File: src/rtl/prog_loader_pkg.sv
// Shared constants for the program loader: widths, frame layout and FSM encodings.
package prog_loader_pkg;
    localparam int ADDR_LEN = 32;
    localparam int DATA_LEN = 128;
    localparam int INSN_LEN = 32;

    localparam int HDR_BYTES       = 4;
    localparam int IMEM_UNIT_BYTES = 16;
    localparam int DMEM_UNIT_BYTES = 4;

    localparam logic [2:0] S_HDR_I = 3'd0;
    localparam logic [2:0] S_IMEM  = 3'd1;
    localparam logic [2:0] S_HDR_D = 3'd2;
    localparam logic [2:0] S_DMEM  = 3'd3;
    localparam logic [2:0] S_CHK   = 3'd4;
    localparam logic [2:0] S_DONE  = 3'd5;
    localparam logic [2:0] S_ERROR = 3'd6;

    function automatic int max_int(input int a, input int b);
        return (a > b) ? a : b;
    endfunction
endpackage

File: src/rtl/prog_loader_byte_asm.sv
// Byte assembler: shifts bytes in MSB-first and flags the last byte of a 16-byte
// imem line or a 4-byte dmem word.
module prog_byte_asm
    import prog_loader_pkg::*;
(
    input  logic                clk,
    input  logic                reset,
    input  logic                i_en,
    input  logic                i_imem,
    input  logic [7:0]          i_byte,
    output logic [DATA_LEN-1:0] o_next,
    output logic                o_last
);
    logic [DATA_LEN-9:0] r_data;
    logic [3:0]          r_cnt;
    logic                w_end;

    assign w_end  = i_imem ? (r_cnt == 4'(IMEM_UNIT_BYTES - 1))
                           : (r_cnt == 4'(DMEM_UNIT_BYTES - 1));
    assign o_next = {r_data, i_byte};
    assign o_last = i_en & w_end;

    always_ff @(posedge clk or posedge reset) begin
        if (reset) begin
            r_data <= '0;
            r_cnt  <= '0;
        end else if (i_en) begin
            r_data <= o_next[DATA_LEN-9:0];
            r_cnt  <= w_end ? 4'd0 : r_cnt + 4'd1;
        end
    end
endmodule

File: src/rtl/prog_loader.sv
// Framed byte-stream program loader feeding imem lines and dmem words while holding
// the core in reset. Define PROG_LOADER_CHKSUM_EN to require a trailing checksum byte.
module prog_loader
    import prog_loader_pkg::*;
#(
    parameter int IMEM_LINES_MAX = 512,
    parameter int DMEM_WORDS_MAX = 2048
) (
    input  logic                clk,
    input  logic                reset,
    input  logic [7:0]          rx_data,
    input  logic                rx_valid,
    output logic                rx_ready,
    output logic [DATA_LEN-1:0] prog_loaddata,
    output logic [ADDR_LEN-1:0] prog_loadaddr,
    output logic                prog_imem_we,
    output logic                prog_dmem_we,
    output logic                prog_loading,
    output logic                loaded,
    output logic                load_err
);
    localparam int IW = max_int($clog2(IMEM_LINES_MAX) + 1, $clog2(DMEM_WORDS_MAX) + 1);
`ifdef PROG_LOADER_CHKSUM_EN
    localparam logic [2:0] S_LAST = S_CHK;
`else
    localparam logic [2:0] S_LAST = S_DONE;
`endif

    logic [2:0]          r_state;
    logic                r_rdy;
    logic [1:0]          r_hcnt;
    logic [23:0]         r_hdr;
    logic [IW-1:0]       r_cnt;
    logic [IW-1:0]       r_idx;
    logic [DATA_LEN-1:0] r_loaddata;
    logic [ADDR_LEN-1:0] r_loadaddr;
    logic                r_imem_we;
    logic                r_dmem_we;
`ifdef PROG_LOADER_CHKSUM_EN
    logic [7:0]          r_sum;
`endif

    logic                w_acc;
    logic                w_payload;
    logic                w_asm_last;
    logic [DATA_LEN-1:0] w_asm_next;
    logic [31:0]         w_hval;
    logic [2:0]          w_hdr_next;
    logic                w_sec_end;

    // Ready is withheld in the strobe cycle so index/state update never races a new byte.
    assign rx_ready  = r_rdy & ~r_imem_we & ~r_dmem_we &
                       (r_state == S_HDR_I || r_state == S_IMEM || r_state == S_HDR_D ||
                        r_state == S_DMEM  || r_state == S_CHK);
    assign w_acc     = rx_valid & rx_ready;
    assign w_payload = (r_state == S_IMEM) || (r_state == S_DMEM);
    assign w_hval    = {rx_data, r_hdr};
    assign w_sec_end = (r_idx + IW'(1)) == r_cnt;

    prog_byte_asm u_asm (
        .clk    (clk),
        .reset  (reset),
        .i_en   (w_acc & w_payload),
        .i_imem (r_state == S_IMEM),
        .i_byte (rx_data),
        .o_next (w_asm_next),
        .o_last (w_asm_last)
    );

    always_comb begin
        w_hdr_next = r_state;
        if (r_state == S_HDR_I) begin
            if (w_hval > 32'(IMEM_LINES_MAX))      w_hdr_next = S_ERROR;
            else if (w_hval == 32'd0)              w_hdr_next = S_HDR_D;
            else                                   w_hdr_next = S_IMEM;
        end else begin
            if (w_hval > 32'(DMEM_WORDS_MAX))      w_hdr_next = S_ERROR;
            else if (w_hval == 32'd0)              w_hdr_next = S_LAST;
            else                                   w_hdr_next = S_DMEM;
        end
    end

    always_ff @(posedge clk or posedge reset) begin
        if (reset) begin
            r_state    <= S_HDR_I;
            r_rdy      <= 1'b0;
            r_hcnt     <= '0;
            r_hdr      <= '0;
            r_cnt      <= '0;
            r_idx      <= '0;
            r_loaddata <= '0;
            r_loadaddr <= '0;
            r_imem_we  <= 1'b0;
            r_dmem_we  <= 1'b0;
`ifdef PROG_LOADER_CHKSUM_EN
            r_sum      <= '0;
`endif
        end else begin
            r_rdy     <= 1'b1;
            r_imem_we <= 1'b0;
            r_dmem_we <= 1'b0;
            case (r_state)
                S_HDR_I, S_HDR_D: begin
                    if (w_acc) begin
                        r_hdr  <= w_hval[31:8];
                        r_hcnt <= r_hcnt + 2'd1;
                        r_cnt  <= w_hval[IW-1:0];
                        r_idx  <= '0;
                        if (r_hcnt == 2'(HDR_BYTES - 1))
                            r_state <= w_hdr_next;
                    end
                end
                S_IMEM, S_DMEM: begin
                    if (w_asm_last) begin
                        if (r_state == S_IMEM) begin
                            r_loaddata <= w_asm_next;
                            r_loadaddr <= ADDR_LEN'({r_idx, 4'b0000});
                            r_imem_we  <= 1'b1;
                        end else begin
                            r_loaddata <= {w_asm_next[INSN_LEN-1:0], {(DATA_LEN-INSN_LEN){1'b0}}};
                            r_loadaddr <= ADDR_LEN'({r_idx, 2'b00});
                            r_dmem_we  <= 1'b1;
                        end
                    end
                    if (r_imem_we | r_dmem_we) begin
                        r_idx <= r_idx + IW'(1);
                        if (w_sec_end)
                            r_state <= (r_state == S_IMEM) ? S_HDR_D : S_LAST;
                    end
                end
`ifdef PROG_LOADER_CHKSUM_EN
                S_CHK: begin
                    if (w_acc)
                        r_state <= (rx_data == r_sum) ? S_DONE : S_ERROR;
                end
`endif
                default: ;
            endcase
`ifdef PROG_LOADER_CHKSUM_EN
            if (w_acc & w_payload)
                r_sum <= r_sum + rx_data;
`endif
        end
    end

    assign prog_loaddata = r_loaddata;
    assign prog_loadaddr = r_loadaddr;
    assign prog_imem_we  = r_imem_we;
    assign prog_dmem_we  = r_dmem_we;
    assign loaded        = (r_state == S_DONE);
    assign load_err      = (r_state == S_ERROR);
    assign prog_loading  = (r_state != S_DONE);
endmodule

File: config.mk
export PLATFORM = asap7
export DESIGN_NAME = prog_loader
export DESIGN_NICKNAME = d
export VERILOG_FILES = /design/src/rtl/prog_loader_pkg.sv /design/src/rtl/prog_loader_byte_asm.sv /design/src/rtl/prog_loader.sv
export SDC_FILE = /design/constraint.sdc
export NUM_CORES = 1
export LEC_CHECK = 0
export BUFFER_PORTS_ARGS = -buffer_cell BUFx3_ASAP7_75t_R
export CORE_UTILIZATION = 36
export CORNER = TC
export CTS_CLUSTER_SIZE = 20
export DETAILED_ROUTE_END_ITERATION = 10
export GPL_TIMING_DRIVEN = 1
export PLACE_DENSITY = 0.65
export SETUP_SLACK_MARGIN = 15.0
export SKIP_CTS_REPAIR_TIMING = 1
export SYNTH_ARGS = -nofsm -noshare
export SYNTH_HDL_FRONTEND = slang
export SYNTH_SLANG_ARGS = --single-unit
File: constraint.sdc
# times in ps, capacitances in fF
create_clock -name clk -period 1280 [get_ports clk]
set_clock_uncertainty 20 [all_clocks]
set_input_delay 64 -clock clk [delete_from_list [all_inputs] [get_ports clk]]
set_output_delay 64 -clock clk [all_outputs]
set_load 0.5 [all_outputs]
==> results, run 1 <==
- STA puts the critical path data arrival time at 790 ps.
- The sequential cell area fraction in the yosys report is 56.8%.
- The floorplan step set the die width to 26.3 um.
- The biggest area contributor in the post-synthesis netlist is DFFASRHQNx1_ASAP7_75t_R.
- Headroom to the max-slew limit came out at 16.6%.
- The clock period could shrink to 734 ps.
- At the end of the flow the core is filled with cells to 42.2%.
- The congestion estimate from routability-driven global placement came to 0.557.
- The die is 26.3 um tall.
- Across all hold checks on the routed design, the worst slack comes to -1.90 ps.
- In this run the clock root is driven by a BUFx8_ASAP7_75t_R.
- The number of global-route vias before repair is 12.1k.
- The standby leakage power is 187 nW.
- The cell at the slowest stage of the critical path is BUFx3_ASAP7_75t_R.
- For this run, the total global-route usage over all layers was measured as 7.93%.
- The startpoint type of the worst setup path is a flip-flop.
- In this design, the stage delay of the slowest critical-path cell is 111 ps.
- The maximum number of pins on one net before global-route repair is 142.
- After floorplanning, the core was sized to cover 583 um^2.
- For this run, design rule violations remaining after detail routing come to 0.
- The number of standard cells in the layout, taps in and fillers out is 1883.
- For the pin with the worst max-slew slack, the measured transition is 267 ps.
- The design draws 496 uW.
- Of the cells placed in the final design, the portion with a size suffix greater than 1 is 26.7%.
- The number of setup violations in the final report is 0.
- The worst path required time is 1336 ps.
- The die covers 691 um^2.
- For this run, the number of Yosys warnings is 1.
- The mapped cell area is 212 um^2.
- In this run the mean area of a mapped cell was 0.167 um^2.
- The number of DRC markers after the initial detailed-route iteration is 462.
- The total overflow left after global routing is 0.
- The number of antenna diodes in the final layout is 0.
- The later pin in the worst-skew pair is clocked with a latency of 88 ps.
- Input and output buffers added on the ports amount to 158.
- Sorting the synthesized cells by how often they occur yields DFFASRHQNx1_ASAP7_75t_R (318), INVx1_ASAP7_75t_R (182), AND2x2_ASAP7_75t_R (132).
- For this run, asynchronously set or reset flops after synthesis account for 100%.
- The signal on the critical path passes through INVx1 -> OR5x1 -> BUFx6f -> OR3x1 -> OR2x2 -> OR3x1 -> NAND2x2 -> BUFx3 -> OAI22x1.
- Sorting the synthesized cells by area gives the leading types as DFFASRHQNx1_ASAP7_75t_R (57%), AOI21x1_ASAP7_75t_R (7.0%), OAI22x1_ASAP7_75t_R (6.9%), AND2x2_ASAP7_75t_R (5.4%), INVx1_ASAP7_75t_R (3.8%).
- The global-route wire length before repair is 7110 um.
- For this run, the leading register cell type out of synthesis is DFFASRHQNx1_ASAP7_75t_R.
- The HPWL reported at the end of detailed placement is 3190 um.
- In this run the cell area measured after placement is 238 um^2.
- In this run, CTS created clock tree buffers numbering 19.
- At the placement stage, the worst setup path has a slack of 569 ps.
- The largest buffer count on any clock path is 3.
- The cell with the most instances after synthesis is DFFASRHQNx1_ASAP7_75t_R.
- Synthesis handed over a netlist of 1271 instances.
- In this run the count of I/O pins placed on the die edge is 177.
- The worst path uses 57.3% of the clock period.
- The flip-flop and latch count after synthesis is 318.
- The run finished, with violations left.
- The sum of routed wire length over all layers is 4680 um.
- The maximum fanout encountered on the critical timing path is 131.
- The largest voltage drop on the vdd net is 853 uV.
- The starting utilization of the core area is 36.4%.
- The fraction of post-synthesis cell area in the top cell type by area is 56.8%.
- The final net count is 1716.
- The worst setup path is captured at a flip-flop.
- The count of antenna-violating nets left after detailed routing is 0.
- The H-tree level count is 1.
- The timing-limited maximum frequency is 1360 MHz.
- The first TritonRoute pass finished after 4 iterations.
- The max-slew violation count is 0.
- Setup total negative slack on the finished layout was measured at 0 ps.
- The count of unique library cells instantiated by Yosys is 39.
- In the detailed route, the total length drawn on M3 is 2340 um.
- The classification of the worst-slack hold path is in -> async.
- After detailed routing, the number of vias per cell comes to 7.21.
- After clock tree synthesis, the clock-pin slew on the worst setup and hold paths is 16 ps.
- With fillers left out, the area of the finished cells amounts to 246 um^2.
- TritonCTS built the clock tree.
- The routed design uses 391 um of M4 wire.
- In this run the power density over the cells is 2020 nW/um^2.
- The standard-cell row count is 89.
- Setup repair after global routing left no endpoint under its margin.
- After detailed routing, the wire length on M2 is 1810 um.
- The worst setup path is of the reg -> reg kind.
- Including well taps, the total number of placed cells is 1845.
- The number of clock sinks seen by CTS is 318.
- The count of max-cap constraint violations is 0.
- The filler cells instantiated in the layout total 2819.
- The area growth from synthesis to layout is 15.8%.
- The final count of hold timing violations is 2.
- The final reports fail on negative hold slack.
- The most frequent cell on the critical path is OR3x1_ASAP7_75t_R.
- The total via count in the routed design is 13.6k.
- The final worst slack is 546 ps.
- The routed length per placed instance is 2.48 um.
-- cell families after synthesis --
| kind of cell | share of synthesized area (%) |
|---|---|
| compound gates | 23.2 |
| flops | 56.8 |
| buf+inv | 7.92 |
| simple gates | 10.6 |
| xor+xnor | 1.44 |
| other cells | 0.0412 |
-- area by class of cell --
| class | instances | area [um^2] | share of cell area (%) |
|---|---|---|---|
| inverter | 183 | 8.06 | 3.28 |
| timing repair buffer | 187 | 16.7 | 6.80 |
| clock buffer | 21 | 5.80 | 2.36 |
| multi-input combinational | 659 | 74.8 | 30.4 |
| tap | 178 | 5.19 | 2.11 |
| sequential | 318 | 121 | 49.0 |
| tie | 337 | 14.7 | 6.00 |
-- path summary, 6_finish.rpt --
path | start | to | slack (ps) | cells after the start
max in group asynchronous | reset | prog_loaddata[13] | 899 | 5
min in group clk | rx_data[5] | u_asm.r_data[5] | 5 | 3
max | r_state[2] | prog_loadaddr[2] | 546 | 9
min reg2reg | r_hdr[12] | r_hdr[4] | 35 | 1
max reg2reg | r_state[2] | prog_loadaddr[2] | 546 | 9
min | reset | prog_loaddata[55] | -2 | 3
-- placed cells by master, fill, tap and decap left out, types with 15 or more instances in the layout --
cell type and n:
AND2x2_ASAP7_75t_R 132, AND3x1_ASAP7_75t_R 19, AO21x1_ASAP7_75t_R 15, AOI21x1_ASAP7_75t_R 128, BUFx16f_ASAP7_75t_R 16, BUFx2_ASAP7_75t_R 18
BUFx3_ASAP7_75t_R 167, DFFASRHQNx1_ASAP7_75t_R 318, INVx1_ASAP7_75t_R 181, NAND2x1_ASAP7_75t_R 39, OA21x2_ASAP7_75t_R 42, OA22x2_ASAP7_75t_R 40
OAI21x1_ASAP7_75t_R 49, OAI22x1_ASAP7_75t_R 101, OR3x1_ASAP7_75t_R 15, TIEHIx1_ASAP7_75t_R 319, TIELOx1_ASAP7_75t_R 18
-- worst max-delay path, delay by kind of cell (launching register included) --
family / cells / cell delay [ps]
buffers and inverters: 3 / 189
and+or+nand+nor: 5 / 287
AOI/OAI and AO/OA: 1 / 31
DFF: 1 / 95
-- per-layer routing --
layer / share of wire (%) / global-route usage, % / vias up
M7: 0 / 0 / -
M6: 0 / 0 / 0
M5: 2.8 / 1.69 / 0
M4: 8.4 / 1.85 / 149
M3: 50 / 16.1 / 760
M2: 39 / 19.1 / 7964
M1: - / - / 4702
-- report_power, final --
part           internal (mW)  switching (mW)  total [mW]  leakage [nW]
clock network         0.0953          0.0964       0.192          9.04
registers              0.253         0.00937       0.263          61.8
logic                 0.0188          0.0229      0.0418           116
-- state kept, by name, indices dropped and copies added (netlist names), 2 cells and up --
name / cells
prog_loadaddr: 14
prog_loaddata: 128
r_cnt: 8
r_hcnt: 2
r_hdr: 24
r_idx: 12
r_state: 3
u_asm.r_cnt: 4
u_asm.r_data: 120
Power figures use the tool's default switching activity.
==> run 2: changes to the inputs <==
--- a/config.mk
+++ b/config.mk
@@ -5,6 +5,7 @@
 export SDC_FILE = /design/constraint.sdc
 export NUM_CORES = 1
 export LEC_CHECK = 0
+export ABC_AREA = 1
 export BUFFER_PORTS_ARGS = -buffer_cell BUFx3_ASAP7_75t_R
 export CORE_UTILIZATION = 36
 export CORNER = TC
==> constraint.sdc (replaced) <==
# times in ps, capacitances in fF
create_clock -name clk -period 726 [get_ports clk]
set_clock_uncertainty 20 [all_clocks]
set_input_delay 36.3 -clock clk [delete_from_list [all_inputs] [get_ports clk]]
set_output_delay 36.3 -clock clk [all_outputs]
set_load 0.5 [all_outputs]
==> results, run 2 <==
- The root buffer cell chosen for the clock tree is BUFx8_ASAP7_75t_R.
- The core area is 646 um^2.
- Summing all non-filler instances in the final layout gives an area of 271 um^2.
- The final cycle utilization of the critical path is 85.7%.
- The transition time at the pin with the least slew margin is 489 ps.
- The longest individual stage delay on the worst path is 81 ps.
- The commonest cells after synthesis are NOR2x1_ASAP7_75t_R (355), AO21x1_ASAP7_75t_R (321), DFFASRHQNx1_ASAP7_75t_R (318).
- The run finished, with violations left.
- The cell at the slowest stage of the critical path is INVx1_ASAP7_75t_R.
- Wires add up to 4790 um.
- The power per cell area is 3080 nW/um^2.
- The die boundary width is 27.5 um.
- The startpoint type of the worst setup path is a flip-flop.
- The clock transition time at the flip-flop clock pins of the worst setup and hold paths is 16 ps.
- The flip-flop and latch count after synthesis is 318.
- After detailed routing, the number of remaining DRC violations is 0.
- The antenna diode count is 0.
- The maximum fanout encountered on the critical timing path is 80.
- The count of unique library cells instantiated by Yosys is 31.
- Leaving out fill and tap cells, the most frequent cell in the layout is NOR2x1_ASAP7_75t_R.
- Dividing the detail-routed wire length by the instance count gives 2.01 um.
- Fill cells in the final layout number 3314.
- Data arrives at the worst endpoint at 672 ps.
- Of the total power, the share spent switching nets is 24.6%.
- STA puts the critical path data required time at 775 ps.
- In this run the biggest area consumer among cell types represents 51.6% of the synthesized area.
- In this run the cell area measured after placement is 259 um^2.
- Derived from the worst setup path, the maximum achievable clock frequency is 1610 MHz.
- The checks that failed: max-slew violations.
- The library cells used most frequently in the layout, excluding fill and tap cells, are NOR2x1_ASAP7_75t_R (355), AO21x1_ASAP7_75t_R (321), TIEHIx1_ASAP7_75t_R (319), DFFASRHQNx1_ASAP7_75t_R (318), INVx1_ASAP7_75t_R (294).
- The launch point of the worst reg-to-reg path is r_state[2].
- The total iterations of the first detailed-routing run is 4.
- Headroom to the max-slew limit came out at -52.8%.
- The predominant post-synthesis flop cell is DFFASRHQNx1_ASAP7_75t_R.
- In this run the remaining antenna-violating nets after routing total 0.
- For the worst-skew pair, the clock arrives at the later sink with an insertion delay of 92 ps.
- The overall die area is 755 um^2.
- The signal on the critical path passes through INVx1 -> NOR2x1 -> INVx1 -> NOR2x2 -> INVx3 -> NOR2x2 -> BUFx10 -> BUFx24 -> BUFx24 -> NOR2x1 -> AO21x1.
- Routability-driven placement finished with a final weighted congestion of 0.565.
- The max-slew violation count is 111.
- The analysis attributes to net switching a power of 205 uW.
- 177 I/O pins were placed.
- The total congestion overflow after global routing is 0.
- The final net count is 2153.
- Setup repair after global routing left no endpoint under its margin.
- The vias per cell is 6.49.
- Averaged over all synthesized cells, the footprint is 0.138 um^2.
- The type of element capturing the critical path is a flip-flop.
- TritonCTS built the clock tree.
- IR analysis of the VDD net gives a maximum drop of 1490 uV.
- The number of DRC markers after the initial detailed-route iteration is 555.
- The relative contribution of the clock network to total power is 45.2%.
- The H-tree level count is 1.
- The critical path startpoint is r_state[2].
- The final critical path time including I/O delays and setup is 622 ps.
- After technology mapping, the gate count stands at 1695.
- Among all cell types in the netlist, the one instantiated most often is NOR2x1_ASAP7_75t_R.
- The proportion of synthesized flip-flops having asynchronous set or reset is 100%.
- The standby leakage power is 235 nW.
- Ranked by total cell area, the synthesized netlist is headed by DFFASRHQNx1_ASAP7_75t_R (52%), NOR2x1_ASAP7_75t_R (13%), AO21x1_ASAP7_75t_R (12%), INVx1_ASAP7_75t_R (5.5%), AND3x1_ASAP7_75t_R (4.0%).
- For this configuration, the core starts out at a cell density of 36.2%.
- In this run the tool buffered the top-level ports with 158 buffer cells.
- The mapped cell area is 234 um^2.
- The clock drives 318 sinks.
- Summed over all failing endpoints, the final setup total negative slack is 0 ps.
- The number of cells traversed by the worst register-to-register path is 11.
- The wire-length estimate of the detail-placed layout is 3260 um.
- The number of global-route vias before repair came to 13.6k.
- The flip-flop count of the largest register, all copies and words added is 128.
- The sequential cell area fraction in the yosys report is 51.6%.
- Buffers inserted during clock tree synthesis total 20.
- The tool flagged a number of max-cap violations equal to 0.
- The die height is 27.5 um.
- Counting along the longest clock path gives a buffer depth of 3.
- Setup violations remaining at the end of the flow were counted as 0.
- Of the cells placed in the final design, the portion with a size suffix greater than 1 is 13.3%.
- The sequential power share is 51.2%.
- The first global-routing pass estimated 7340 um of wire.
- Internal power comes to 628 uW.
- The post-synthesis to final-layout area growth is 15.8%.
- The type of the worst setup path is reg -> reg.
- Across every metal layer, demand over resource in global routing totals 7.33%.
- For this run, the number of Yosys warnings is 1.
- In this run, the combinational gates consume 3.6% of the power.
- The classification of the worst-slack hold path is in -> async.
- The final count of hold timing violations is 0.
- The setup slack of the worst register-to-register path is 104 ps.
- The total via count in the routed design is 15.5k.
- The worst reg2reg path endpoint is prog_loaddata[13].
- DFFASRHQNx1_ASAP7_75t_R takes more of the synthesized area than any other cell.
- The standard-cell row count is 94.
- Entering global routing, the biggest net connects 176 pins.
## run 2: how the worst max path moves through the flow
stage                     depth (start not counted)                 to  slack [ps]
after detailed placement                          9  prog_loaddata[64]         192
final                                            11  prog_loaddata[13]         104
after CTS                                         9  prog_loaddata[66]         186
after global placement                            8  prog_loaddata[65]         197
after floorplan                                   1       prog_dmem_we         237
after global routing                             11  prog_loaddata[13]          85
## run 2: worst max-delay path: cells and delay by family, from the launching register on
kind | cells | cell delay [ps]
simple gates | 4 | 143
buf+inv | 6 | 267
flops | 1 | 79
compound gates | 1 | 21
## run 2: kinds of logic (layout without fill, tap and decap cells)
logic type,after synthesis,after routing,share of synthesized area [%]
compound gates,385,385,15.2
xor+xnor,17,17,1.17
flops,318,318,51.6
other cells,2,337,0.0375
simple gates,556,556,21.6
buf+inv,417,534,10.4
## run 2: power by group through the flow
| stage | Clock (mW) | Combinational [mW] | Sequential, mW |
|---|---|---|---|
| finish | 0.376 | 0.0303 | 0.426 |
| global route | 0.396 | 0.0330 | 0.425 |
| CTS | 0.382 | 0.0269 | 0.426 |
| detailed placement | 0 | 0.0269 | 0.436 |
| global placement | 0 | 0.0268 | 0.436 |
| floorplan | 0 | 0.0229 | 0.441 |
## run 2: metrics by stage
stage / setup WS [ps] / total power [mW] / hold WS [ps] / util (%) / cells
5_1_grt: 85.4 / 0.854 / 3.05 / 41.9 / 2383
3_3_place_gp: 197 / 0.463 / 38.5 / 40.2 / 2315
6_report: 104 / 0.833 / 4.10 / 41.9 / 2383
2_1_floorplan: 237 / 0.464 / 24.2 / - / 2030
4_1_cts: 186 / 0.834 / -53.1 / 41.3 / 2342
3_5_place_dp: 192 / 0.463 / 39.0 / 40.2 / 2315
## run 2: area by class of cell
type                       count  area (um^2)  share of cell area, %
clock buffer                  25         6.79                   2.51
tie                          337         14.7                   5.45
timing repair buffer         209         19.2                   7.09
inverter                     298         13.2                   4.88
tap                          236         6.88                   2.54
sequential                   318          121                   44.6
clock inverter                 2        0.408                  0.151
multi-input combinational    958         88.7                   32.8
## run 2: per-layer routing
layer / part of all wire [%] / track usage [%] / wire length (um) / up-vias
M1: - / - / - / 5779
M2: 40 / 18.2 / 1930 / 8705
M3: 49 / 14.9 / 2370 / 836
M4: 7.5 / 1.48 / 361 / 133
M5: 2.6 / 1.19 / 123 / 2
M6: 0 / 0 / 0 / 2
M7: 0.10 / 0.0810 / 5 / -
==> run 3: changes to the inputs <==
==> constraint.sdc (replaced) <==
# times in ps, capacitances in fF
create_clock -name clk -period 726 [get_ports clk]
set_clock_uncertainty 20 [all_clocks]
set_input_delay 145.2 -clock clk [delete_from_list [all_inputs] [get_ports clk]]
set_output_delay 145.2 -clock clk [all_outputs]
set_load 0.5 [all_outputs]
==> results, run 3 (same netlist as run 2, synthesis figures left out) <==
- The count of max-cap constraint violations is 0.
- The quantity of I/O buffers inserted on ports is 158.
- The relative contribution of the clock network to total power is 45.0%.
- The total via count in the routed design is 15.3k.
- After detailed routing, the M3 layer carries 2390 um of wire.
- The internal portion of the total power is 620 uW.
- The worst register-to-register path has a depth of 8.
- CTS saw 318 sinks.
- After detailed placement, the total cell area comes to 260 um^2.
- The min-delay analysis places its worst path in the category reg -> reg.
- The total CTS buffers is 20.
- The worst register-to-register path begins at r_state[2].
- The latest clock arrival within the worst-skew pair is 92 ps.
- Data on the critical path arrives at its endpoint at 647 ps.
- The number of DRC markers after the initial detailed-route iteration is 601.
- The worst setup path is captured at a flip-flop.
- The setup slack of the worst register-to-register path is 127 ps.
- The accumulated negative setup slack is 0 ps.
- The post-placement setup slack is 178 ps.
- After detailed routing, the average wire length per cell comes to 2.03 um.
- The power after layout is 824 uW.
- The floorplan step set the die width to 27.5 um.
- The I/O pin total is 177.
- After detailed routing, the number of remaining DRC violations is 0.
- The worst path required time is 773 ps.
- The analysis attributes to cell leakage a power of 231 nW.
- The final reports fail on max-slew violations.
- The fraction of power spent switching nets is 24.7%.
- The number of cells traversed by the worst hold path is 1.
- Measured along the y axis, the die boundary spans 27.5 um.
- The terminating pin of the worst hold path is u_asm.r_data[118].
- The HPWL reported at the end of detailed placement is 3340 um.
- The root buffer cell chosen for the clock tree is BUFx8_ASAP7_75t_R.
- The max-slew violation count was 29.
- The longest clock path from root to sink contains 3 buffers.
- From synthesis to final layout, the design area changed by 14.5%.
- Leaving out fill and tap cells, the most frequent cells in the layout are NOR2x1_ASAP7_75t_R (355), AO21x1_ASAP7_75t_R (321), TIEHIx1_ASAP7_75t_R (319), DFFASRHQNx1_ASAP7_75t_R (318), INVx1_ASAP7_75t_R (294).
- The startpoint type of the worst setup path is a flip-flop.
- Summed over all layers, the global routing overflow is 0.
- The core area is 646 um^2.
- The post-route cell area is 268 um^2.
- The largest voltage drop on the vdd net is 2140 uV.
- The post-route netlist has 11.8% of its cells at a drive strength greater than 1.
- The first global-routing pass estimated 7510 um of wire.
- The total iterations of the first detailed-routing run is 5.
- In the detailed route, the total length drawn on M4 is 377 um.
- The TritonCTS clock tree is done.
- Setup repair after global routing left no endpoint under its margin.
- The final core utilization is 41.4%.
- The worst reg2reg path endpoint is u_asm.r_data[36].
- Of the total power, registers draw 51.6%.
- The die covers 755 um^2.
- The final count of hold timing violations is 0.
- After layout, the minimum clock period comes to 599 ps.
- The standard-cell row count is 94.
- The maximum number of pins on one net before global-route repair is 139.
- The net switching power is 204 uW.
- The type of the worst setup path is reg -> reg.
- The maximum fanout encountered on the critical timing path is 125.
- The total of fill cells in the finished design is 3259.
- In this run the most critical hold path is launched from u_asm.r_data[118].
- The vias per cell is 6.52.
- For this run, the post-layout net count is 2119.
- Timing would allow up to 1670 MHz.
- Of the total power, combinational logic draws 3.3%.
- The length of routed wiring on M2 is 1890 um.
- The run finished, with violations left.
- The count of nets left with antenna violations once routing finished came out at 0.
- For this design the ratio of total power to cell area is 3080 nW/um^2.
- For the pin with the worst max-slew slack, the measured transition is 340 ps.
- In this run the tightest slew margin relative to its limit is -6.23%.
- The initial utilization of the core area, before any placement, comes to 36.2%.
- The library cell used most frequently in the layout, excluding fill and tap cells, is NOR2x1_ASAP7_75t_R.
- The antenna diode count is 0.
- The final cycle utilization of the critical path is 82.6%.
- In the post-route analysis, the smallest setup slack over all paths is 127 ps.
- The flip-flop count of the largest register, all copies and words added is 128.
- CTS built an H-tree with a depth of 1.
- The routability-driven placement congestion ratio is 0.562.
- The total routing usage reported by global routing is 7.47%.
- The number of setup violations in the final report is 0.
- The clock transition time at the flip-flop clock pins of the worst setup and hold paths is 16 ps.
- The number of global-route vias before repair is 13.9k.
- The sum of routed wire length over all layers is 4770 um.
## run 3: critical path, stage by stage (launching register included)
cell	delay, ps
DFFASRHQNx1_ASAP7_75t_R	79
INVx1_ASAP7_75t_R	33
NOR2x1_ASAP7_75t_R	52
INVx1_ASAP7_75t_R	79
NOR2x2_ASAP7_75t_R	35
BUFx6f_ASAP7_75t_R	67
BUFx6f_ASAP7_75t_R	86
NOR2x1_ASAP7_75t_R	28
AO21x1_ASAP7_75t_R	22
## run 3: worst max path at each step
| stage | start | endpoint | slack (ps) |
|---|---|---|---|
| after floorplan | reset | prog_dmem_we | 128 |
| after global placement | r_state[2] | u_asm.r_data[36] | 187 |
| after detailed placement | r_state[2] | prog_loadaddr[6] | 178 |
| after CTS | r_state[2] | prog_loaddata[35] | 171 |
| after global routing | r_state[2] | u_asm.r_data[36] | 114 |
| final | r_state[2] | u_asm.r_data[36] | 127 |
## run 3: layout make-up
type	count	area (um^2)	area share [%]
Tap cell	236	6.88	2.57
Clock inverter	3	0.525	0.196
Clock buffer	23	6.55	2.45
Multi-Input combinational cell	958	88.7	33.2
Timing Repair Buffer	175	16.4	6.11
Sequential cell	318	121	45.1
Inverter	298	13.2	4.93
Tie cell	337	14.7	5.51
## run 3: power groups by stage
| stage | combinational, mW | clock (mW) | sequential, mW |
|---|---|---|---|
| after global placement | 0.0270 | 0 | 0.436 |
| final | 0.0275 | 0.371 | 0.426 |
| after detailed placement | 0.0271 | 0 | 0.436 |
| after CTS | 0.0271 | 0.378 | 0.426 |
| after floorplan | 0.0229 | 0 | 0.441 |
| after global routing | 0.0301 | 0.392 | 0.425 |
## run 3: per-layer routing
| metal | up-vias | share of wire, % | GRT usage, % |
|---|---|---|---|
| M7 | - | 0 | 0 |
| M5 | 0 | 2.5 | 1.14 |
| M2 | 8672 | 40 | 18.5 |
| M6 | 0 | 0 | 0 |
| M1 | 5710 | - | - |
| M3 | 787 | 50 | 15.3 |
| M4 | 137 | 7.9 | 1.50 |
## run 3: metrics by stage
stage / hold slack, ps / std cells
finish: 37.9 / 2348
global route: 38.9 / 2348
CTS: 38.5 / 2346
detailed placement: 38.9 / 2320
global placement: 38.7 / 2320
floorplan: 36.7 / 2030
